## src/rtl/trap_ctrl_pkg.sv

```systemverilog
// Shared definitions for the machine-mode trap/mret sequencer.
// TRAP_MTVAL_EN adds the T_MTVAL state (mtval write) to the trap sequence.
package trap_ctrl_pkg;

  localparam logic [11:0] CSR_MSTATUS = 12'h300;
  localparam logic [11:0] CSR_MTVEC   = 12'h305;
  localparam logic [11:0] CSR_MEPC    = 12'h341;
  localparam logic [11:0] CSR_MCAUSE  = 12'h342;
  localparam logic [11:0] CSR_MTVAL   = 12'h343;

  localparam logic [4:0] CAUSE_ILLEGAL = 5'd2;
  localparam logic [4:0] CAUSE_EBREAK  = 5'd3;
  localparam logic [4:0] CAUSE_ECALL   = 5'd11;

  localparam int unsigned MSTATUS_MIE    = 3;
  localparam int unsigned MSTATUS_MPIE   = 7;
  localparam int unsigned MSTATUS_MPP_LO = 11;
  localparam int unsigned MSTATUS_MPP_HI = 12;
  localparam logic [1:0]  PRIV_M         = 2'b11;

  typedef enum logic [2:0] {
    IDLE,
    T_MEPC,
    T_MCAUSE,
`ifdef TRAP_MTVAL_EN
    T_MTVAL,
`endif
    T_MSTATUS,
    T_REDIR,
    R_MSTATUS,
    R_REDIR
  } state_e;

endpackage

```

## src/rtl/trap_ctrl.sv

```systemverilog
// Trap entry / mret sequencer: walks the machine CSRs one write per cycle, then redirects fetch.
// Optional macro TRAP_MTVAL_EN: also writes mtval with the registered trap value.
module trap_ctrl
  import trap_ctrl_pkg::*;
(
  input  logic        clk,
  input  logic        rst_n,
  input  logic        trap_valid,
  output logic        trap_ready,
  input  logic [4:0]  trap_cause,
  input  logic [31:0] trap_pc,
  input  logic [31:0] trap_tval,
  input  logic        mret_valid,
  output logic        mret_ready,
  output logic        csr_wr_en,
  output logic [11:0] csr_addr,
  output logic [31:0] csr_wdata,
  input  logic [31:0] csr_rdata,
  output logic        redirect_valid,
  output logic [31:0] redirect_pc,
  output logic        busy
);

  state_e      state_q, state_d;
  logic [4:0]  cause_q, cause_d;
  logic [31:0] pc_q, pc_d;

`ifdef TRAP_MTVAL_EN
  logic [31:0] tval_q, tval_d;
`else
  logic unused_tval;
  assign unused_tval = ^trap_tval;
`endif

  function automatic logic [31:0] mstatus_on_trap(input logic [31:0] ms);
    logic [31:0] r;
    r = ms;
    r[MSTATUS_MPIE] = ms[MSTATUS_MIE];
    r[MSTATUS_MIE]  = 1'b0;
    r[MSTATUS_MPP_HI:MSTATUS_MPP_LO] = PRIV_M;
    return r;
  endfunction

  function automatic logic [31:0] mstatus_on_mret(input logic [31:0] ms);
    logic [31:0] r;
    r = ms;
    r[MSTATUS_MIE]  = ms[MSTATUS_MPIE];
    r[MSTATUS_MPIE] = 1'b1;
    r[MSTATUS_MPP_HI:MSTATUS_MPP_LO] = PRIV_M;
    return r;
  endfunction

  always_ff @(posedge clk or negedge rst_n) begin
    if (!rst_n) begin
      state_q <= IDLE;
      cause_q <= '0;
      pc_q    <= '0;
`ifdef TRAP_MTVAL_EN
      tval_q  <= '0;
`endif
    end else begin
      state_q <= state_d;
      cause_q <= cause_d;
      pc_q    <= pc_d;
`ifdef TRAP_MTVAL_EN
      tval_q  <= tval_d;
`endif
    end
  end

  always_comb begin
    state_d        = state_q;
    cause_d        = cause_q;
    pc_d           = pc_q;
`ifdef TRAP_MTVAL_EN
    tval_d         = tval_q;
`endif
    trap_ready     = 1'b0;
    mret_ready     = 1'b0;
    csr_wr_en      = 1'b0;
    csr_addr       = '0;
    csr_wdata      = '0;
    redirect_valid = 1'b0;
    redirect_pc    = '0;

    case (state_q)
      IDLE: begin
        trap_ready = 1'b1;
        mret_ready = !trap_valid;
        if (trap_valid) begin
          cause_d = trap_cause;
          pc_d    = trap_pc;
`ifdef TRAP_MTVAL_EN
          tval_d  = trap_tval;
`endif
          state_d = T_MEPC;
        end else if (mret_valid) begin
          state_d = R_MSTATUS;
        end
      end
      T_MEPC: begin
        csr_wr_en = 1'b1;
        csr_addr  = CSR_MEPC;
        csr_wdata = pc_q & 32'hFFFF_FFFC;
        state_d   = T_MCAUSE;
      end
      T_MCAUSE: begin
        csr_wr_en = 1'b1;
        csr_addr  = CSR_MCAUSE;
        csr_wdata = {27'b0, cause_q};
`ifdef TRAP_MTVAL_EN
        state_d   = T_MTVAL;
`else
        state_d   = T_MSTATUS;
`endif
      end
`ifdef TRAP_MTVAL_EN
      T_MTVAL: begin
        csr_wr_en = 1'b1;
        csr_addr  = CSR_MTVAL;
        csr_wdata = tval_q;
        state_d   = T_MSTATUS;
      end
`endif
      T_MSTATUS: begin
        csr_wr_en = 1'b1;
        csr_addr  = CSR_MSTATUS;
        csr_wdata = mstatus_on_trap(csr_rdata);
        state_d   = T_REDIR;
      end
      T_REDIR: begin
        // direct mode only: mtvec mode bits are masked off
        csr_addr       = CSR_MTVEC;
        redirect_valid = 1'b1;
        redirect_pc    = csr_rdata & 32'hFFFF_FFFC;
        state_d        = IDLE;
      end
      R_MSTATUS: begin
        csr_wr_en = 1'b1;
        csr_addr  = CSR_MSTATUS;
        csr_wdata = mstatus_on_mret(csr_rdata);
        state_d   = R_REDIR;
      end
      R_REDIR: begin
        csr_addr       = CSR_MEPC;
        redirect_valid = 1'b1;
        redirect_pc    = csr_rdata;
        state_d        = IDLE;
      end
      default: state_d = IDLE;
    endcase

    // state is already forced to IDLE by reset; mret_ready must also ignore trap_valid then
    if (!rst_n) mret_ready = 1'b1;
  end

  assign busy = (state_q != IDLE);

endmodule
```

## config.mk

```make
export PLATFORM = asap7
export DESIGN_NAME = trap_ctrl
export DESIGN_NICKNAME = d
export VERILOG_FILES = /design/src/rtl/trap_ctrl_pkg.sv /design/src/rtl/trap_ctrl.sv
export SDC_FILE = /design/constraint.sdc
export NUM_CORES = 1
export LEC_CHECK = 0
export BUFFER_PORTS_ARGS = -buffer_cell BUFx2_ASAP7_75t_R
export CORE_UTILIZATION = 50
export CORNER = WC
export DETAILED_ROUTE_END_ITERATION = 10
export GPL_TIMING_DRIVEN = 1
export MAX_ROUTING_LAYER = M5
export PLACE_DENSITY = 0.86
export SYNTH_ARGS = -nofsm -noshare
export SYNTH_HDL_FRONTEND = slang
export SYNTH_SLANG_ARGS = --single-unit
```

## constraint.sdc

```tcl
# times in ps, capacitances in fF
create_clock -name clk -period 1100 [get_ports clk]
set_clock_uncertainty 20 [all_clocks]
set_input_delay 220 -clock clk [delete_from_list [all_inputs] [get_ports clk]]
set_output_delay 220 -clock clk [all_outputs]
set_load 1 [all_outputs]
```

==> impl_metrics.csv, run 1 <==
group,metric,value,unit
outcome,status,"finished clean",
critical_path,buffers_inverters_on_critical_path,3,
route,route.layer.m2.wl,385,um
route,post_drt_via_cell_ratio,6.61,
global_route,gr-total-overflow,0,
global_route,first_pass_grt_wire_length,1680,um
final_layout,layout-drive-gt1-share,42.0,%
critical_path,timing.setup.critical_path_class,"reg2out",
timing,setup_violators_final,0,
floorplanning,placeable_core_area,86.3,sq um
yosys,yosysWarnings,1,
final_layout,layout_common_cells,"155 x BUFx2, 60 x AO21x1, 38 x NOR2x1, 38 x DFFASRHQNx1, 38 x TIEHIx1",
pwr,pwr_density_cell,4710,nW/um^2
route,dr.pass1.iters,4,
yosys,synth_cell_types,27,
critical_path,setup.worst_path.end_class,"output port",
floorplanning,die_width,11.4,um
clocking,cts_hold_repair.buffers,0,
critical_path,max_stage_delay,124,ps
placed_design,placement.setup.worst_slack,417,ps
floorplanning,start_util,51.7,%
clocking,cts_max_level,2,
placed_design,hpwlAfterDp,761,um
yosys,syn_inst,363,
clocking,numCtsBuffers,5,
critical_path,critical-path-top-cell-by-count,"BUFx2",
global_route,first_global_vias,3470,
placed_design,port_buffers,145,
global_route,groute.layer.m4.usage,3.79,%
floorplanning,die_height,11.4,um
hold_path,worst_hold_startpoint,"pc_q[4]",
critical_path,worstPathCellList,"INVx2 -> BUFx2 -> OR2x2 -> AND2x2 -> BUFx2",
clocking,cts_resized,0,
placed_design,gp_congestion,0.586,
timing,final.setup.tns,0,ps
hold_path,timing.hold.worst_endpoint,"pc_q[4]",
route,detailroute.via_count,3710,
critical_path,critical_path.top_delay_family,"buffers and inverters",
clocking,tritoncts,"done",
critical_path,crit_fanout,37,
route,m3WireLength,490,um
timing,slew_violations,0,
route,ant_nets,0,
pwr,power.static_leakage,579,nW
clocking,cts_post_setup_buffers_inserted,0,
yosys,synth_largest_area_cell,"DFFASRHQNx1",
floorplanning,ios,186,
global_route,grtUsagem2,21.3,%
timing,finalHoldViolCount,0,
clocking,cts.root.buffer_cell,"BUFx2",
final_layout,antenna_cells,0,
critical_path,worstRegToRegCells,7,
yosys,synth.yosys.seq_area_share,32.3,%
global_route,globalRoutem3Util,18.2,%
final_layout,number_of_nets_in_the_finished_design,597,
timing,fin_crit,785,ps
timing,max_slew_margin,25.0,%
yosys,syn_area_per_cell,0.123,sq um
hold_path,hold_path.class,"reg2reg",
clocking,cts_sinks,38,
yosys,yosys.area.top_type_share,32.3,%
critical_path,critical-path-slowest-cell,"BUFx2",
floorplanning,die_area,131,sq um
global_route,groute.usage.overall,12.4,%
final_layout,flow.area_growth_from_synthesis,21.3,%
critical_path,timing.critical_path.from,"state_q[2]",
route,remaining_drc_errors,0,
route,first_iter_violations,59,
route,detail_route.wl_per_cell,1.87,um
run,cap_viol_max_count,0,
timing,fmax,1.27,GHz
timing,final.hold.worst_slack,93.8,ps
timing,rsz0062_at_grt,"no",
floorplanning,num_rows,34,
route,route.m4.wl,113,um
route,wl,1050,um
timing,timing.final.ws_setup,315,ps
hold_path,min_delay_path_depth,2,
critical_path,cp.arrival,545,ps
global_route,grt_max_degree,71,
final_layout,final_common_cell,"BUFx2",
pwr,vdd_drop_max,2.05,mV
clocking,buffers_from_clock_root_to_sink_at_most,2,
timing,worst-slew-pin-transition,240,ps
yosys,post_synth_main_area_contributors,"DFFASRHQNx1 32%, AO21x1 12%, BUFx2 10%",
yosys,netlist_area,44.6,sq um
critical_path,worst_flop_to_flop_path_startpoint,"state_q[2]",
clocking,clock_latency_late_sink,78,ps
critical_path,critPathLaunchType,"register",
yosys,yosys_register_bits,38,
clocking,clk_transition_reported_paths,58,ps
critical_path,worst_ep_required_time,860,ps
critical_path,rr_endpoint,"pc_q[13]",
global_route,grt.busiest_layer,"M2",
critical_path,reg2reg_slack,485,ps
timing,layout_worst_path_cycle_share,71.4,%
## synth_stat cells
cell         number
BUFx6f            1
TIELOx1           1
TIEHIx1           1
AO22x1            1
AND2x2            7
BUFx3             3
OA211x2          24
BUFx2            61
NOR2x1           38
NAND2x2           1
INVx2             1
OR3x1             2
OAI21x1          27
AND2x6            1
AO21x2            8
DFFASRHQNx1      38
OR2x2             2
INVx1             7
OA21x2            2
AO32x1            5
BUFx12f           5
NAND2x1          26
AOI21x1           3
INVx8             1
AND3x1           36
AND4x1            1
AO21x1           60
## cells by family (layout without fill, tap and decap cells)
| family | Yosys count | after routing | share of synthesized area (%) |
|---|---|---|---|
| compound gates | 130 | 130 | 29.8 |
| buf+inv | 79 | 167 | 15.0 |
| flops | 38 | 38 | 32.3 |
| other cells | 2 | 44 | 0.196 |
| simple gates | 114 | 114 | 22.7 |
## area by class of cell
cell class	count	area [sq um]
flip-flops and latches	38	14.4
tie cells	44	1.92
well taps	68	1.98
inverters	9	0.569
fillers	516	32.2
clock inverters	1	0.0729
multi-input cells	244	23.4
repair buffers	150	10.9
clock buffers	7	0.773
## worst reg2reg max path: stages (launching register included)
cell,delay [ps]
DFFASRHQNx1,109
INVx2,70
BUFx2,126
OR2x2,93
INVx8,16
AND2x6,77
NOR2x1,48
AO21x2,32
## where the power goes
group / leakage, nW / switching (mW) / internal (mW)
Combinational: 476 / 0.0828 / 0.0827
Sequential: 88.4 / 0.0134 / 0.0548
Clock: 14.3 / 0.0107 / 0.00992
## how the worst max path moves through the flow
stage | to | slack [ps] | depth (start not counted)
2_1_floorplan | csr_wdata[31] | 527 | 4
3_3_place_gp | csr_addr[8] | 417 | 5
3_5_place_dp | csr_addr[9] | 417 | 5
4_1_cts | csr_addr[9] | 316 | 5
5_1_grt | csr_addr[9] | 294 | 5
6_report | csr_addr[8] | 315 | 5
## sequential cells by signal, indices dropped and copies added, names as in the netlist
register / count
pc_q: 30
state_q: 3
cause_q: 5
## stage by stage
step                cell area (sq um)  util, %  std cells  power, mW
floorplan                        46.4        -        405      0.218
global placement                 53.2     61.7        553      0.233
detailed placement               53.2     61.7        553      0.235
CTS                              54.1     62.7        561      0.256
global route                     54.1     62.7        561      0.266
finish                           54.1     62.7        561      0.255
## metal layers
metal  up-vias  part of all wire (%)
M7           -                     0
M6           0                     0
M5           0                   5.7
M4          82                    11
M3         279                    47
M2        1923                    37
M1        1426                     -
Note: power is estimated with default switching activity, not from simulation.
==> inputs of run 2 (changes only) <==
--- a/config.mk
+++ b/config.mk
@@ -6,12 +6,12 @@
 export NUM_CORES = 1
 export LEC_CHECK = 0
 export BUFFER_PORTS_ARGS = -buffer_cell BUFx2_ASAP7_75t_R
-export CORE_UTILIZATION = 50
+export CORE_UTILIZATION = 48
 export CORNER = WC
 export DETAILED_ROUTE_END_ITERATION = 10
 export GPL_TIMING_DRIVEN = 1
 export MAX_ROUTING_LAYER = M5
-export PLACE_DENSITY = 0.86
+export PLACE_DENSITY = 0.84
 export SYNTH_ARGS = -nofsm -noshare
 export SYNTH_HDL_FRONTEND = slang
 export SYNTH_SLANG_ARGS = --single-unit
==> constraint.sdc (replaced) <==
# times in ps, capacitances in fF
create_clock -name clk -period 820 [get_ports clk]
set_clock_uncertainty 20 [all_clocks]
set_input_delay 164 -clock clk [delete_from_list [all_inputs] [get_ports clk]]
set_output_delay 164 -clock clk [all_outputs]
set_load 1 [all_outputs]
==> run 2 against run 1 <==
Die area grew 3.4%. Final cell count grew 0.36%. Sequential cell count is the same. Worst setup slack lost 190 ps. Via count grew 0.54%. Cell area is essentially flat. Worst hold slack lost 21 ps. Wire length grew 0.38%. Global-route usage shrank 0.32 points. Core utilization shrank 2.8 points. Critical path depth is the same. Critical endpoint is now csr_wdata[0]. Largest power group unchanged.
==> impl_metrics.csv, run 2 (synthesis results as in run 1) <==
group,metric,value,unit
timing,fin_crit,697,ps
route,detail_route.wl_per_cell,1.87,um
floorplanning,num_rows,35,
placed_design,port_buffers,145,
pwr,power.static_leakage,578,nW
route,ant_nets,0,
global_route,first_pass_grt_wire_length,1660,um
route,remaining_drc_errors,0,
critical_path,critical-path-top-cell-by-count,"BUFx2",
final_layout,reg_top3,"pc_q x30, cause_q x5, state_q x3",
timing,slew_violations,0,
timing,finalHoldViolCount,0,
critical_path,max_stage_delay,121,ps
critical_path,timing.setup.critical_path_class,"reg2out",
critical_path,worstPathCellList,"BUFx2 -> NOR2x1 -> AND2x2 -> AO32x1 -> BUFx2",
floorplanning,start_util,49.4,%
route,post_drt_via_cell_ratio,6.63,
floorplanning,placeable_core_area,90.3,sq um
final_layout,finish.utilization,59.9,%
clocking,cts.root.buffer_cell,"BUFx2",
critical_path,cp.arrival,513,ps
critical_path,crit_fanout,39,
route,dr.pass1.iters,4,
clocking,cts_resized,0,
final_layout,layout-drive-gt1-share,42.0,%
route,detailroute.via_count,3730,
final_layout,antenna_cells,0,
floorplanning,die_area,135,sq um
final_layout,layout_common_cells,"155 x BUFx2, 60 x AO21x1, 38 x NOR2x1, 38 x DFFASRHQNx1, 38 x TIEHIx1",
run,cap_viol_max_count,0,
critical_path,buffers_inverters_on_critical_path,2,
clocking,buffers_from_clock_root_to_sink_at_most,2,
hold_path,hold_path.class,"in2async",
pwr,power.total,0.341,mW
pwr,pwr_density_cell,6290,nW/um^2
route,route.m4.wl,121,um
timing,timing.final.ws_setup,123,ps
outcome,status,"finished clean",
timing,final.hold.worst_slack,72.7,ps
timing,layout_worst_path_cycle_share,85.0,%
timing,setup_violators_final,0,
final_layout,number_of_nets_in_the_finished_design,597,
timing,max_slew_margin,25.2,%
route,first_iter_violations,133,
global_route,groute.usage.overall,12.1,%
final_layout,top_register,"pc_q",
global_route,gr-total-overflow,0,
critical_path,worst_ep_required_time,636,ps
final_layout,filler_cell_count,519,
timing,rsz0062_at_grt,"no",
floorplanning,ios,186,
clocking,numCtsBuffers,5,
placed_design,gp_congestion,0.580,
clocking,cts_hold_repair.buffers,0,
clocking,cts_sinks,38,
final_layout,largest_register_ffs,30,
route,route.layer.m2.wl,369,um
clocking,clock_latency_late_sink,79,ps
timing,final.setup.tns,0,ps
global_route,first_global_vias,3542,
critical_path,critPathLaunchType,"register",
pwr,vdd_drop_max,1.75,mV
placed_design,placement.setup.worst_slack,223,ps
critical_path,critical-path-slowest-cell,"BUFx2",
clocking,cts_post_setup_buffers_inserted,0,
clocking,tritoncts,"done",
floorplanning,die_height,11.6,um
timing,worst-slew-pin-transition,239,ps
global_route,grt_max_degree,71,
critical_path,critical_path.top_delay_family,"buffers and inverters",
clocking,cts_max_level,2,
critical_path,setup.worst_path.end_class,"output port",
route,m3WireLength,491,um
route,wl,1060,um
final_layout,final_common_cell,"BUFx2",
clocking,clk_transition_reported_paths,56,ps
final_layout,flow.area_growth_from_synthesis,21.4,%
floorplanning,die_width,11.6,um
placed_design,hpwlAfterDp,762,um
timing,fmax,1.43,GHz
## run 2: cell count changes in the layout (fill, tap and decap cells not counted)
cell	previous run	this run
BUFx10	2	1
INVx4	1	2
INVx3	1	0
BUFx8	0	1
## run 2: power by group
group | switching [mW] | total (mW) | internal (mW)
sequential | 0.0182 | 0.0918 | 0.0735
combinational | 0.111 | 0.222 | 0.111
clock | 0.0141 | 0.0267 | 0.0126
total | 0.143 | 0.341 | 0.197
## run 2: path summary, 6_finish.rpt
path	cells after the start	from	to	slack, ps
max	5	state_q[2]	csr_wdata[0]	123
min	1	rst_n	pc_q[19]	73
max reg2reg	6	state_q[1]	pc_q[13]	266
min reg2reg	2	cause_q[2]	cause_q[2]	93
max in group asynchronous	2	rst_n	pc_q[13]	554
min in group clk	2	trap_pc[3]	pc_q[3]	84
## run 2: area by class of cell
| class | count | area [sq um] | area share, % |
|---|---|---|---|
| Tie cell | 44 | 1.92 | 3.56 |
| Clock buffer | 7 | 0.744 | 1.37 |
| Timing Repair Buffer | 150 | 10.9 | 20.2 |
| Tap cell | 70 | 2.04 | 3.77 |
| Inverter | 9 | 0.569 | 1.05 |
| Clock inverter | 1 | 0.0875 | 0.162 |
| Multi-Input combinational cell | 244 | 23.4 | 43.3 |
| Sequential cell | 38 | 14.4 | 26.6 |
## run 2: per-stage QoR
step	cells	cell area [sq um]
final	563	54.1
after global routing	563	54.1
after CTS	563	54.1
after detailed placement	555	53.3
after global placement	555	53.3
after floorplan	405	46.4
## run 2: per-layer routing
layer	part of all wire, %	up-vias	track usage [%]
M3	47	299	18.5
M7	0	-	-
M4	11	87	4.17
M5	6.9	0	3.64
M2	35	1918	19.3
M6	0	0	-
M1	-	1426	-
==> inputs of run 3 (changes only) <==
--- a/config.mk
+++ b/config.mk
@@ -6,6 +6,7 @@
 export NUM_CORES = 1
 export LEC_CHECK = 0
 export BUFFER_PORTS_ARGS = -buffer_cell BUFx2_ASAP7_75t_R
+export CORE_MARGIN = 2.5
 export CORE_UTILIZATION = 48
 export CORNER = WC
 export DETAILED_ROUTE_END_ITERATION = 10
==> run 3 against run 2 <==
Sequential power hardly changed. Wire length is 23% higher. Largest cell class unchanged. Clock power hardly changed. Core utilization increased by 1.7 points. Highest routed layer unchanged. Global-route usage shrank 2.9 points. Cell area shrank 0.11%. Die area increased by 58%. Worst setup slack improved by 3.1 ps. Largest power group unchanged. Register-to-register slack worse by 4 ps. Critical path type unchanged.
==> impl_metrics.csv, run 3 (synthesis results as in run 1) <==
group,metric,value,unit
final_layout,antenna_cells,0,
route,wl,1300,um
critical_path,setup.worst_path.end_class,"output port",
clocking,cts_resized,0,
timing,fin_crit,694,ps
critical_path,crit_fanout,39,
global_route,grt_max_degree,71,
clocking,buffers_from_clock_root_to_sink_at_most,2,
outcome,status,"finished clean",
final_layout,top_register,"pc_q",
global_route,gr-total-overflow,0,
clocking,cts_sinks,38,
timing,finalHoldViolCount,0,
route,ant_nets,0,
route,detailroute.via_count,3763,
critical_path,timing.setup.critical_path_class,"reg2out",
global_route,grt.busiest_layer,"M3",
global_route,groute.usage.overall,9.18,%
hold_path,hold_path.class,"in2async",
pwr,power.internal,0.198,mW
route,remaining_drc_errors,0,
floorplanning,ios,186,
clocking,cts_max_level,2,
global_route,grtUsagem2,13.1,%
pwr,p_seq_share,26.7,%
floorplanning,num_rows,34,
final_layout,layout_common_cells,"155 x BUFx2, 60 x AO21x1, 38 x NOR2x1, 38 x DFFASRHQNx1, 38 x TIEHIx1",
route,first_iter_violations,125,
placed_design,gp_congestion,0.598,
final_layout,layout-drive-gt1-share,42.0,%
floorplanning,die_height,14.6,um
timing,slew_violations,0,
floorplanning,start_util,50.8,%
global_route,globalRoutem3Util,13.5,%
final_layout,filler_cell_count,508,
pwr,vdd_drop_max,2.37,mV
pwr,clockPowerShare,7.7,%
final_layout,number_of_nets_in_the_finished_design,597,
critical_path,cp.arrival,510,ps
pwr,power.static_leakage,578,nW
timing,worst-slew-pin-transition,253,ps
final_layout,flow.area_growth_from_synthesis,21.3,%
global_route,groute.layer.m4.usage,5.11,%
clocking,clk_transition_reported_paths,52,ps
critical_path,critPathLaunchType,"register",
route,post_drt_via_cell_ratio,6.71,
pwr,power.combinational.fraction,65.5,%
timing,layout_worst_path_cycle_share,84.7,%
clocking,cts_post_setup_buffers_inserted,0,
final_layout,reg_top3,"pc_q x30, cause_q x5, state_q x3",
clocking,clock_latency_late_sink,78,ps
global_route,first_global_vias,3505,
run,cap_viol_max_count,0,
route,detail_route.wl_per_cell,2.32,um
placed_design,hpwlAfterDp,1020,um
floorplanning,die_width,14.6,um
floorplanning,die_area,214,sq um
floorplanning,placeable_core_area,87.7,sq um
placed_design,dpl_cell_area,53.2,sq um
timing,final.setup.tns,0,ps
final_layout,largest_register_ffs,30,
timing,setup_violators_final,0,
route,dr.pass1.iters,3,
clocking,numCtsBuffers,5,
final_layout,final_common_cell,"BUFx2",
critical_path,worst_ep_required_time,636,ps
timing,fmax,1.44,GHz
clocking,tritoncts,"done",
global_route,first_pass_grt_wire_length,1930,um
clocking,cts_hold_repair.buffers,0,
placed_design,port_buffers,145,
clocking,cts.root.buffer_cell,"BUFx2",
timing,max_slew_margin,21.0,%
pwr,pwr_density_cell,6350,nW/um^2
timing,rsz0062_at_grt,"no",
pwr,net_sw_power,0.145,mW
final_layout,final_design_area_no_fill,54.1,sq um
pwr,swShare,42.2,%
## run 3: power groups by stage
stage,Combinational (mW),Sequential [mW],Clock [mW]
2_1_floorplan,0.201,0.0915,0
5_1_grt,0.238,0.0932,0.0285
4_1_cts,0.227,0.0919,0.0271
3_5_place_dp,0.227,0.0931,0
6_report,0.225,0.0918,0.0266
3_3_place_gp,0.224,0.0927,0
## run 3: path summary, 6_finish.rpt
| path | from | end | slack, ps | cells after the start |
|---|---|---|---|---|
| max | state_q[2] | csr_wdata[0] | 126 | 5 |
| min | rst_n | pc_q[7] | 68 | 1 |
| max reg2reg | state_q[1] | pc_q[16] | 263 | 6 |
| min reg2reg | cause_q[2] | cause_q[2] | 94 | 2 |
| max in group asynchronous | rst_n | pc_q[5] | 551 | 2 |
| min in group clk | trap_pc[22] | pc_q[22] | 86 | 2 |
## run 3: area by class of cell
class	instances	area [sq um]	share of cell area [%]
Clock buffer	8	0.816	1.51
Inverter	9	0.569	1.05
Multi-Input combinational cell	244	23.4	43.3
Sequential cell	38	14.4	26.6
Tap cell	68	1.98	3.67
Tie cell	44	1.92	3.56
Timing Repair Buffer	150	10.9	20.3
## run 3: critical path: stages, from the launching register on
cell and delay [ps]:
DFFASRHQNx1 102, BUFx2 123, NOR2x1 72, AND2x2 51, AO32x1 46, BUFx2 33
## run 3: metrics by stage
step	instances	util, %	total power [mW]	hold slack, ps	setup WS, ps
6_report	561	61.6	0.343	68.0	126
5_1_grt	561	61.6	0.360	67.3	103
4_1_cts	561	61.6	0.346	67.7	131
3_5_place_dp	553	60.7	0.320	95.3	227
3_3_place_gp	553	60.7	0.317	93.4	229
2_1_floorplan	405	-	0.292	87.4	308
## run 3: per-layer routing
layer,up-vias,share of wire [%],wire [um]
M7,-,0,0
M6,0,0,0
M5,0,8.1,105
M4,89,16,211
M3,301,45,580
M2,1947,31,405
M1,1426,-,-
